**src/rtl/trap_ctrl_pkg.sv**
```systemverilog
// trap_ctrl_pkg: shared widths, CSR addresses, mcause values and FSM states for the trap sequencer.
// TRAP_VECTORED_EN (see trap_ctrl) selects vectored interrupt targets.
package trap_ctrl_pkg;
   localparam int RegBus     = 32;
   localparam int CsrAddrBus = 12;

   localparam logic [CsrAddrBus-1:0] CSR_MSTATUS = 12'h300;
   localparam logic [CsrAddrBus-1:0] CSR_MTVEC   = 12'h305;
   localparam logic [CsrAddrBus-1:0] CSR_MEPC    = 12'h341;
   localparam logic [CsrAddrBus-1:0] CSR_MCAUSE  = 12'h342;
   localparam logic [CsrAddrBus-1:0] CSR_MTVAL   = 12'h343;

   localparam logic [RegBus-1:0] CAUSE_ILLEGAL = 32'h0000_0002;
   localparam logic [RegBus-1:0] CAUSE_EBREAK  = 32'h0000_0003;
   localparam logic [RegBus-1:0] CAUSE_ECALL   = 32'h0000_000B;
   localparam logic [RegBus-1:0] CAUSE_MEI     = 32'h8000_000B;
   localparam logic [RegBus-1:0] CAUSE_MSI     = 32'h8000_0003;
   localparam logic [RegBus-1:0] CAUSE_MTI     = 32'h8000_0007;

   typedef enum logic [2:0] {
      IDLE, E_MEPC, E_CAUSE, E_TVAL, E_MSTAT, E_JUMP, R_MSTAT, R_JUMP
   } state_e;

   // mstatus image carrying only MIE (bit 3) and MPIE (bit 7)
   function automatic logic [RegBus-1:0] mstatus_val(input logic mie, input logic mpie);
      return {24'h0, mpie, 3'b0, mie, 3'b0};
   endfunction
endpackage

```
**src/rtl/trap_ctrl_prio.sv**
```systemverilog
// trap_prio: picks the winning trap or mret request for the execute instruction.
module trap_prio
   import trap_ctrl_pkg::*;
(
   input  logic              inst_valid_i,
   input  logic              illegal_i,
   input  logic              ebreak_i,
   input  logic              ecall_i,
   input  logic              ex_trap_i,
   input  logic              soft_trap_i,
   input  logic              tcmp_trap_i,
   input  logic              mstatus_mie_i,
   input  logic              mret_i,
   input  logic [RegBus-1:0] inst_i,
   output logic              take_o,
   output logic              is_mret_o,
   output logic [RegBus-1:0] cause_o,
   output logic [RegBus-1:0] tval_o
);
   logic exc, irq;

   assign exc       = illegal_i || ebreak_i || ecall_i;
   assign irq       = mstatus_mie_i && (ex_trap_i || soft_trap_i || tcmp_trap_i);
   assign take_o    = inst_valid_i && (exc || irq || mret_i);
   // an interrupt beats mret; the mret re-executes after the handler returns
   assign is_mret_o = inst_valid_i && mret_i && !exc && !irq;
   assign cause_o   = illegal_i ? CAUSE_ILLEGAL :
                      ebreak_i  ? CAUSE_EBREAK  :
                      ecall_i   ? CAUSE_ECALL   :
                      !irq      ? '0            :
                      ex_trap_i ? CAUSE_MEI     :
                      soft_trap_i ? CAUSE_MSI   : CAUSE_MTI;
   assign tval_o    = illegal_i ? inst_i : '0;
endmodule

```
**src/rtl/trap_ctrl.sv**
```systemverilog
// trap_ctrl: sequences CSR updates for trap entry and mret, then redirects the PC.
// Define TRAP_VECTORED_EN for vectored interrupt targets when mtvec[0] is set.
module trap_ctrl
   import trap_ctrl_pkg::*;
(
   input  logic                  clk,
   input  logic                  rst_n,
   input  logic                  ex_trap_i,
   input  logic                  tcmp_trap_i,
   input  logic                  soft_trap_i,
   input  logic                  mstatus_mie_i,
   input  logic                  inst_valid_i,
   input  logic [RegBus-1:0]     inst_pc_i,
   input  logic [RegBus-1:0]     inst_i,
   input  logic                  ecall_i,
   input  logic                  ebreak_i,
   input  logic                  illegal_i,
   input  logic                  mret_i,
   input  logic                  idex_csr_we_i,
   input  logic [RegBus-1:0]     mepc_i,
   output logic                  trap_csr_we_o,
   output logic [CsrAddrBus-1:0] trap_csr_addr_o,
   output logic [RegBus-1:0]     trap_csr_wdata_o,
   input  logic [RegBus-1:0]     trap_csr_rdata_i,
   output logic                  hold_o,
   output logic                  kill_o,
   output logic                  jump_o,
   output logic [RegBus-1:0]     jump_addr_o
);
   state_e            state_q, state_d;
   logic [RegBus-1:0] cause_q, cause_d, pc_q, pc_d, tval_q, tval_d;
   logic [RegBus-1:0] p_cause, p_tval, base, target;
   logic              take, is_mret, accept;

   trap_prio u_prio (
      .inst_valid_i  (inst_valid_i),
      .illegal_i     (illegal_i),
      .ebreak_i      (ebreak_i),
      .ecall_i       (ecall_i),
      .ex_trap_i     (ex_trap_i),
      .soft_trap_i   (soft_trap_i),
      .tcmp_trap_i   (tcmp_trap_i),
      .mstatus_mie_i (mstatus_mie_i),
      .mret_i        (mret_i),
      .inst_i        (inst_i),
      .take_o        (take),
      .is_mret_o     (is_mret),
      .cause_o       (p_cause),
      .tval_o        (p_tval)
   );

   // gated by rst_n so every output is 0 while reset is held
   assign accept = rst_n && state_q == IDLE && take;
   assign base   = trap_csr_rdata_i & ~32'h3;
`ifdef TRAP_VECTORED_EN
   assign target = (trap_csr_rdata_i[0] && cause_q[31]) ? base + {cause_q[29:0], 2'b00} : base;
`else
   assign target = base;
`endif

   always_ff @(posedge clk or negedge rst_n) begin
      if (!rst_n) begin
         state_q <= IDLE;
         cause_q <= '0;
         pc_q    <= '0;
         tval_q  <= '0;
      end else begin
         state_q <= state_d;
         cause_q <= cause_d;
         pc_q    <= pc_d;
         tval_q  <= tval_d;
      end
   end

   always_comb begin
      cause_d = accept ? p_cause : cause_q;
      pc_d    = accept ? inst_pc_i : pc_q;
      tval_d  = accept ? p_tval : tval_q;
      state_d = state_q;
      // a write state only advances when the execute stage left the CSR port free
      case (state_q)
         IDLE:    state_d = !accept ? IDLE : is_mret ? R_MSTAT : E_MEPC;
         E_MEPC:  state_d = idex_csr_we_i ? E_MEPC : E_CAUSE;
         E_CAUSE: state_d = idex_csr_we_i ? E_CAUSE : E_TVAL;
         E_TVAL:  state_d = idex_csr_we_i ? E_TVAL : E_MSTAT;
         E_MSTAT: state_d = idex_csr_we_i ? E_MSTAT : E_JUMP;
         R_MSTAT: state_d = idex_csr_we_i ? R_MSTAT : R_JUMP;
         default: state_d = IDLE;
      endcase
   end

   always_comb begin
      hold_o           = accept || state_q != IDLE;
      kill_o           = accept;
      jump_o           = 1'b0;
      jump_addr_o      = '0;
      trap_csr_we_o    = 1'b0;
      trap_csr_addr_o  = '0;
      trap_csr_wdata_o = '0;
      case (state_q)
         E_MEPC: begin
            trap_csr_we_o    = 1'b1;
            trap_csr_addr_o  = CSR_MEPC;
            trap_csr_wdata_o = pc_q;
         end
         E_CAUSE: begin
            trap_csr_we_o    = 1'b1;
            trap_csr_addr_o  = CSR_MCAUSE;
            trap_csr_wdata_o = cause_q;
         end
         E_TVAL: begin
            trap_csr_we_o    = 1'b1;
            trap_csr_addr_o  = CSR_MTVAL;
            trap_csr_wdata_o = tval_q;
         end
         E_MSTAT: begin
            trap_csr_we_o    = 1'b1;
            trap_csr_addr_o  = CSR_MSTATUS;
            trap_csr_wdata_o = mstatus_val(1'b0, trap_csr_rdata_i[3]);
         end
         E_JUMP: begin
            trap_csr_addr_o  = CSR_MTVEC;
            jump_o           = 1'b1;
            jump_addr_o      = target;
         end
         R_MSTAT: begin
            trap_csr_we_o    = 1'b1;
            trap_csr_addr_o  = CSR_MSTATUS;
            trap_csr_wdata_o = mstatus_val(trap_csr_rdata_i[7], 1'b1);
         end
         R_JUMP: begin
            jump_o           = 1'b1;
            jump_addr_o      = mepc_i;
         end
         default: ;
      endcase
   end
endmodule

```
**config.mk**
```make
export PLATFORM = asap7
export DESIGN_NAME = trap_ctrl
export DESIGN_NICKNAME = d
export VERILOG_FILES = /design/src/rtl/trap_ctrl_pkg.sv /design/src/rtl/trap_ctrl_prio.sv /design/src/rtl/trap_ctrl.sv
export SDC_FILE = /design/constraint.sdc
export NUM_CORES = 1
export LEC_CHECK = 0
export BUFFER_PORTS_ARGS = -buffer_cell BUFx2_ASAP7_75t_R
export CAP_MARGIN = 0
export CORE_ASPECT_RATIO = 1.5
export CORE_MARGIN = 0.75
export CORE_UTILIZATION = 50
export CORNER = TC
export CTS_CLUSTER_DIAMETER = 50
export DETAILED_ROUTE_END_ITERATION = 7
export PLACE_DENSITY = 0.88
export REMOVE_ABC_BUFFERS = 1
export SLEW_MARGIN = 25
export SYNTH_ARGS = -nofsm -noshare
export SYNTH_HDL_FRONTEND = slang
export SYNTH_HIERARCHICAL = 1
export SYNTH_MINIMUM_KEEP_SIZE = 0
export SYNTH_SLANG_ARGS = --single-unit
export TNS_END_PERCENT = 30
```
**constraint.sdc**
```tcl
# times in ps, capacitances in fF
create_clock -name clk -period 317 [get_ports clk]
set_clock_uncertainty 15 [all_clocks]
set_input_delay 31.7 -clock clk [delete_from_list [all_inputs] [get_ports clk]]
set_output_delay 31.7 -clock clk [all_outputs]
set_load 1 [all_outputs]
```
==> results of run 1 <==
==> what timing repair did <==
| action | 4_1_cts | 5_1_grt |
|---|---|---|
| setup buffers | 7 | 0 |
| pin swaps | 1 | 4 |
| gates resized for setup | 58 | 7 |
| setup endpoints to repair | 74 | 117 |
| gates cloned | 7 | 0 |
| hold endpoints to repair | 148 | 0 |
| hold buffers | 150 | 0 |
==> per-layer routing <==
layer,share of wire,routed length (um),up-vias,track usage
M1,-,-,3071,-
M2,0.30,715,4186,0.2533
M3,0.54,1282,591,0.2938
M4,0.11,250,124,0.02704
M5,0.049,115,0,0.04227
M6,0,0,0,0
M7,0,0,-,0
==> worst max-delay path: stages, from the launching register on <==
cell and delay, ps:
DFFASRHQNx1 65, BUFx6f 29, BUFx12f 21, AND2x2 23
AO21x1 25, OAI22x1 15, AND2x2 24, BUFx3 17
==> power by group <==
group | leakage (nW) | internal [W] | switching [W] | total, W
Combinational | 85.0 | 0.000843 | 0.000642 | 0.00148
Sequential | 16.6 | 0.000602 | 0.000121 | 0.000723
Clock | 1.97 | 0.0000659 | 0.000143 | 0.000208
Total | 104 | 0.00151 | 0.000905 | 0.00242
==> cell usage in the layout, fill, tap and decap left out, drive strengths merged <==
| cell type | netlist | routed |
|---|---|---|
| OR2 | 4 | 4 |
| TIEHI | 1 | 99 |
| NOR3 | 2 | 2 |
| AO32 | 1 | 1 |
| OR3 | 1 | 1 |
| AOI21 | 1 | 1 |
| DFFASRHQN | 99 | 99 |
| OR4 | 2 | 2 |
| AND3 | 20 | 20 |
| OA31 | 1 | 1 |
| NOR2 | 69 | 69 |
| AO221 | 3 | 3 |
| INV | 40 | 45 |
| OAI22 | 16 | 16 |
| OA21 | 25 | 25 |
| AND2 | 160 | 160 |
| BUF | 89 | 417 |
| NAND2 | 20 | 20 |
| TIELO | 2 | 33 |
| OA211 | 15 | 15 |
| AO21 | 143 | 143 |
| CKINVDC | 0 | 2 |
==> area by class of cell <==
cell class                 instances  area, um2  share of cell area
clock buffer                       9     0.9185            0.007100
tap                              122      3.558             0.02750
tie                              132      5.774             0.04463
multi-input combinational        483      44.66              0.3452
inverter                          40      1.881             0.01454
timing repair buffer             408      33.91              0.2621
clock inverter                     7      1.137            0.008791
sequential                        99      37.53              0.2901
==> through the flow <==
stage	total power (W)	utilization
6_report	0.002416	0.7130
5_1_grt	0.002503	0.7130
4_1_cts	0.002390	0.7089
3_5_place_dp	0.002022	0.6202
3_3_place_gp	0.002005	0.6202
2_1_floorplan	0.001685	-
==> sequential cells by signal (all words and copies together) (netlist names) <==
| signal | flops |
|---|---|
| pc_q | 32 |
| cause_q | 32 |
| tval_q | 32 |
| state_q | 3 |
==> kinds of logic after synthesis <==
logic type	share of synthesized area
other	0.001434
DFF	0.4101
AOI/OAI and AO/OA	0.2189
buffers and inverters	0.1020
and+or+nand+nor	0.2676
==> cells in the mapped netlist (all sizes together) (3+ instances only) <==
master	number	area share
AND2	160	0.15
OA211	15	0.019
BUF	89	0.082
AO221	3	0.0048
AO21	143	0.14
OAI22	16	0.025
OA21	25	0.028
INV	40	0.020
AND3	20	0.019
NAND2	20	0.019
NOR2	69	0.066
DFFASRHQN	99	0.41
OR2	4	0.0038
==> path summary, 6_finish.rpt <==
kind	end	slack, ps	cells past startpoint
worst max-delay path	trap_csr_wdata_o[15]	-21	7
worst min-delay path	state_q[0]	2	5
worst max register to register	pc_q[11]	-2	9
worst min register to register	tval_q[28]	53	2
max in group asynchronous	tval_q[2]	161	6
min in group asynchronous	pc_q[14]	2	5
==> reports/results.tsv, run 1 <==
metric	value	unit
outcome	complete, but fails checks	
failing checks	setup timing	
Worst Path Required	270	ps
GR Util All Layers	0.1275	
Setup crit end kind	primary output	
Sum Neg Setup Slack	-836.4	ps
Post-route DRC	0	
Hold Crit Class	primary input to flip-flop	
GP Congestion	0.5571	
ys async rst share	1.000	
largest net degree at the start of global routing	99	
PwrDens	18670	mW/mm2
register area share after synthesis	0.4101	
Tmin final	337.8	ps
Min-Delay Startpoint	mret_i	
synthesized instance count	714	
Final Max Tran Viols	0	
cell area after layout	129.4	um2
root buf cell	BUFx4	
TritonCTS buffer count	9	
final worst slack	-20.80	ps
Syn Std Cell Area	91.52	um2
Rows	61	
clk slew on worst S/H paths	33	ps
Hold WS	1.528	ps
P_leak	103.5	nW
unique cell type count in the Yosys netlist	28	
core area	181.4	um2
Die Area	226.7	um2
Layout Nets	1313	
die height	18.07	um
via count	7972	
Crit Path Category	flip-flop to primary output	
flops & latches, synth	99	
placed cell count	1119	
Mapped Avg Cell Area	0.1282	um2
CP arrival	291	ps
first-pass GRT wire length	3760	um
setup slack at placement	-1.464	ps
Clock Latency Late Sink	68	ps
Final Cycle Share	1.066	
CP startpoint kind	flip-flop	
Least-Margin Pin Slew	106.6	ps
Routed Antenna Nets	0	
max_slew headroom	0.6670	
Yosys Warn Count	33	
Crit Path Max Fanout	9	
final setup fails	66	
vias in the first global route	7876	
Crit. Startpoint	state_q[1]	
port bufs	211	
share of cells above drive strength 1	0.5382	
violation count after the first detailed-route iteration	160	
post-DP HPWL	1402	um
initial core utilization	0.5044	
via/cell ratio	6.132	
die width	12.55	um
main flop type after synthesis	DFFASRHQNx1	
DP Area	112.5	um2
drt wl/cell	1.818	um
final wirelength	2363	um
Final Non-Filler Cells	1300	
final-report hold violation count	0	
VDD IR max	11.46	mV
number of inserted diodes	0	
Fmax	2.960	GHz
H-tree depth	3	
I/O pin total	220	
# fillers	795	
max-cap violations	0	
RSZ-0062 raised after global routing	yes	
Initial DRT Pass Iterations	4	
# clock sinks	99	
GRT Residual Overflow	0	
Reg-to-Reg Start	state_q[1]	
clk buf depth	2	
CTS tree	done	
synthesis-to-layout area growth	41.36	%
Power figures use the tool's default switching activity.
==> run 2: changes to the inputs <==
--- a/config.mk
+++ b/config.mk
@@ -5,6 +5,7 @@
 export SDC_FILE = /design/constraint.sdc
 export NUM_CORES = 1
 export LEC_CHECK = 0
+export ABC_AREA = 1
 export BUFFER_PORTS_ARGS = -buffer_cell BUFx2_ASAP7_75t_R
 export CAP_MARGIN = 0
 export CORE_ASPECT_RATIO = 1.5
==> reports/results.tsv, run 2 <==
metric	value	unit	change
placed cell count	1121		+0.18%
Clock Latency Late Sink	68	ps	about the same
failing checks	hold timing, setup timing		
GRT Residual Overflow	0		unchanged
part of the power in the clock network	0.093		+0.007
Least-Margin Pin Slew	186.8	ps	+80.21 ps
GP Congestion	0.5948		+6.8%
main flop type after synthesis	DFFASRHQNx1		
max_slew headroom	0.4164		-0.2507
sw frac	0.4286		+0.05382
die width	12.73	um	+1.4%
Mapped Avg Cell Area	0.1337	um2	+4.3%
Final Cycle Share	1.091		+0.02577
post-DP HPWL	1455	um	+3.8%
TritonCTS buffer count	9		unchanged
# clock sinks	99		unchanged
outcome	complete, but fails checks		
area leader, netlist	DFFASRHQNx1		
Layout Nets	1340		+2.1%
Syn Std Cell Area	94.51	um2	+3.3%
GR Util All Layers	0.1186		-0.008904
Fmax	2.890	GHz	-2.4%
RR Endpoint	pc_q[28]		
drt wl/cell	1.676	um	-7.8%
Crit Path Category	flip-flop to primary output		
Die Area	233.4	um2	+2.9%
flops & latches, synth	99		unchanged
Crit Path Max Fanout	19		+10
die height	18.34	um	+1.5%
Yosys Warn Count	33		unchanged
final wirelength	2228	um	-5.7%
core area	187.1	um2	+3.1%
WL M3	1230	um	-4.1%
FF-to-FF path depth	9		unchanged
synthesis-to-layout area growth	42.58	%	
largest net degree at the start of global routing	100		+1.0%
initial core utilization	0.5051		+0.0006459
synthesized instance count	707		-0.98%
final-report hold violation count	4		+4
share of cells above drive strength 1	0.4465		-0.09173
R2R Setup Slk	-3	ps	about the same
unique cell type count in the Yosys netlist	27		-3.6%
final worst slack	-28.97	ps	-8.169 ps
max-cap violations	0		unchanged
most frequent cells in the layout	346 x BUFx2, 184 x NAND2x1, 99 x DFFASRHQNx1, 99 x TIEHIx1, 97 x OAI21x1		
synth cell count leaders	190 x NAND2x1, 99 x DFFASRHQNx1, 97 x OAI21x1		
final setup fails	68		+3.0%
Rows	62		+1.6%
vias in the first global route	7677		-2.5%
Reg-to-Reg Start	state_q[2]		
Comb power frac	0.553		-0.061
port bufs	211		unchanged
Routed Antenna Nets	0		unchanged
PwrDens	15790	mW/mm2	-15%
VDD IR max	10.50	mV	-8.3%
RSZ-0062 raised after global routing	yes		
CTS tree	done		
via count	7718		-3.2%
root buf cell	BUFx4		
via/cell ratio	5.807		-5.3%
Tmin final	346.0	ps	+8.169 ps
# fillers	812		+2.1%
Seq pwr share	0.354		+0.055
P_leak	109.4	nW	+5.7%
Post-route DRC	0		unchanged
Initial DRT Pass Iterations	3		-1
Final Non-Filler Cells	1329		+2.2%
Final Max Tran Viols	0		unchanged
violation count after the first detailed-route iteration	133		-17%
Synth top area share	0.3971		-0.01297
Hold WS	-1.057	ps	-2.585 ps
CP arrival	299	ps	+8 ps
I/O pin total	220		unchanged
top flop regs	cause_q x32, pc_q x32, tval_q x32		
Int Pwr	0.001216	W	-19%
wire length on M2	689	um	-3.6%
leading post-synthesis cells by cell area	DFFASRHQNx1 40%, NAND2x1 18%, OAI21x1 12%		
M4 wire length	222	um	-11%
Setup crit end kind	primary output		
Switching Power	0.0009121	W	+0.75%
Worst Path Required	270	ps	about the same
most frequent cell after synthesis	NAND2x1		
ys async rst share	1.000		unchanged
H-tree depth	3		unchanged
CP startpoint kind	flip-flop		
commonest non-fill, non-tap cell in the layout	BUFx2		
clk slew on worst S/H paths	32	ps	about the same
register area share after synthesis	0.3971		-0.01297
first-pass GRT wire length	3588	um	-4.6%
Hold Crit Class	primary input to asynchronous set/reset pin		
clk buf depth	2		unchanged
number of inserted diodes	0		unchanged
## run 2: power groups by stage
| stage | clock [W] | combinational (W) | sequential [W] |
|---|---|---|---|
| global route | 0.000211 | 0.00123 | 0.000766 |
| detailed placement | 0 | 0.000996 | 0.000772 |
| finish | 0.000198 | 0.00118 | 0.000753 |
| floorplan | 0 | 0.000712 | 0.000773 |
| global placement | 0 | 0.000982 | 0.000766 |
| CTS | 0.000200 | 0.00116 | 0.000752 |
## run 2: repair_timing
action,in CTS,in global routing
setup endpoints to repair,66,77
cloned,7,0
hold buffers,162,4
pin swaps,26,10
setup buffers,19,0
endpoints found under the hold margin,169,4
gates resized for setup,78,8
## run 2: through the flow
| step | worst slack, ps | area [um2] | TNS [ps] | utilization | power (W) |
|---|---|---|---|---|---|
| after floorplan | -342.8 | 93.65 | -36929 | - | 0.001484 |
| after global placement | 17.49 | 116.3 | 0 | 0.6216 | 0.001748 |
| after detailed placement | 15.61 | 116.3 | 0 | 0.6216 | 0.001768 |
| after CTS | -25.58 | 134.2 | -1100 | 0.7169 | 0.002115 |
| after global routing | -40.23 | 134.7 | -2084 | 0.7201 | 0.002211 |
| final | -28.97 | 134.7 | -1248 | 0.7201 | 0.002128 |
## run 2: worst max-delay path: stages, from the launching register on
cell,delay [ps]
DFFASRHQNx1,70
BUFx3,27
INVx3,9
NAND2x2,12
NOR2x2,18
BUFx12f,23
NAND2x1,16
NAND3x1,19
BUFx2,23
## run 2: layout make-up
cell class | instances | area, um2 | share of cell area
clock inverters | 7 | 0.6415 | 0.004761
multi-input cells | 432 | 46.51 | 0.3452
flip-flops and latches | 99 | 37.53 | 0.2785
well taps | 124 | 3.616 | 0.02683
inverters | 96 | 4.389 | 0.03257
repair buffers | 430 | 35.37 | 0.2625
clock buffers | 9 | 0.9185 | 0.006817
tie cells | 132 | 5.774 | 0.04285
## run 2: worst max path at each step
stage	slack, ps	endpoint	cells after the start	startpoint
floorplan	-343	state_q[1]	4	state_q[1]
global placement	17	jump_addr_o[7]	6	state_q[2]
detailed placement	16	jump_addr_o[2]	6	state_q[2]
CTS	-26	trap_csr_wdata_o[18]	8	state_q[0]
global route	-40	trap_csr_wdata_o[23]	8	state_q[0]
finish	-29	trap_csr_wdata_o[31]	8	state_q[0]
## run 2: logic make-up after synthesis
| group | synth area share |
|---|---|
| and+or+nand+nor | 0.3064 |
| buffers and inverters | 0.1143 |
| AOI/OAI and AO/OA | 0.1808 |
| DFF | 0.3971 |
| other | 0.001388 |
## run 2: per-layer routing
layer | GRT usage | share of wire | vias up
M1 | - | - | 3035
M2 | 0.2406 | 0.31 | 4077
M3 | 0.2703 | 0.55 | 515
M4 | 0.02594 | 0.10 | 91
M5 | 0.03740 | 0.038 | 0
M6 | 0 | 0 | 0
M7 | 0 | 0 | -
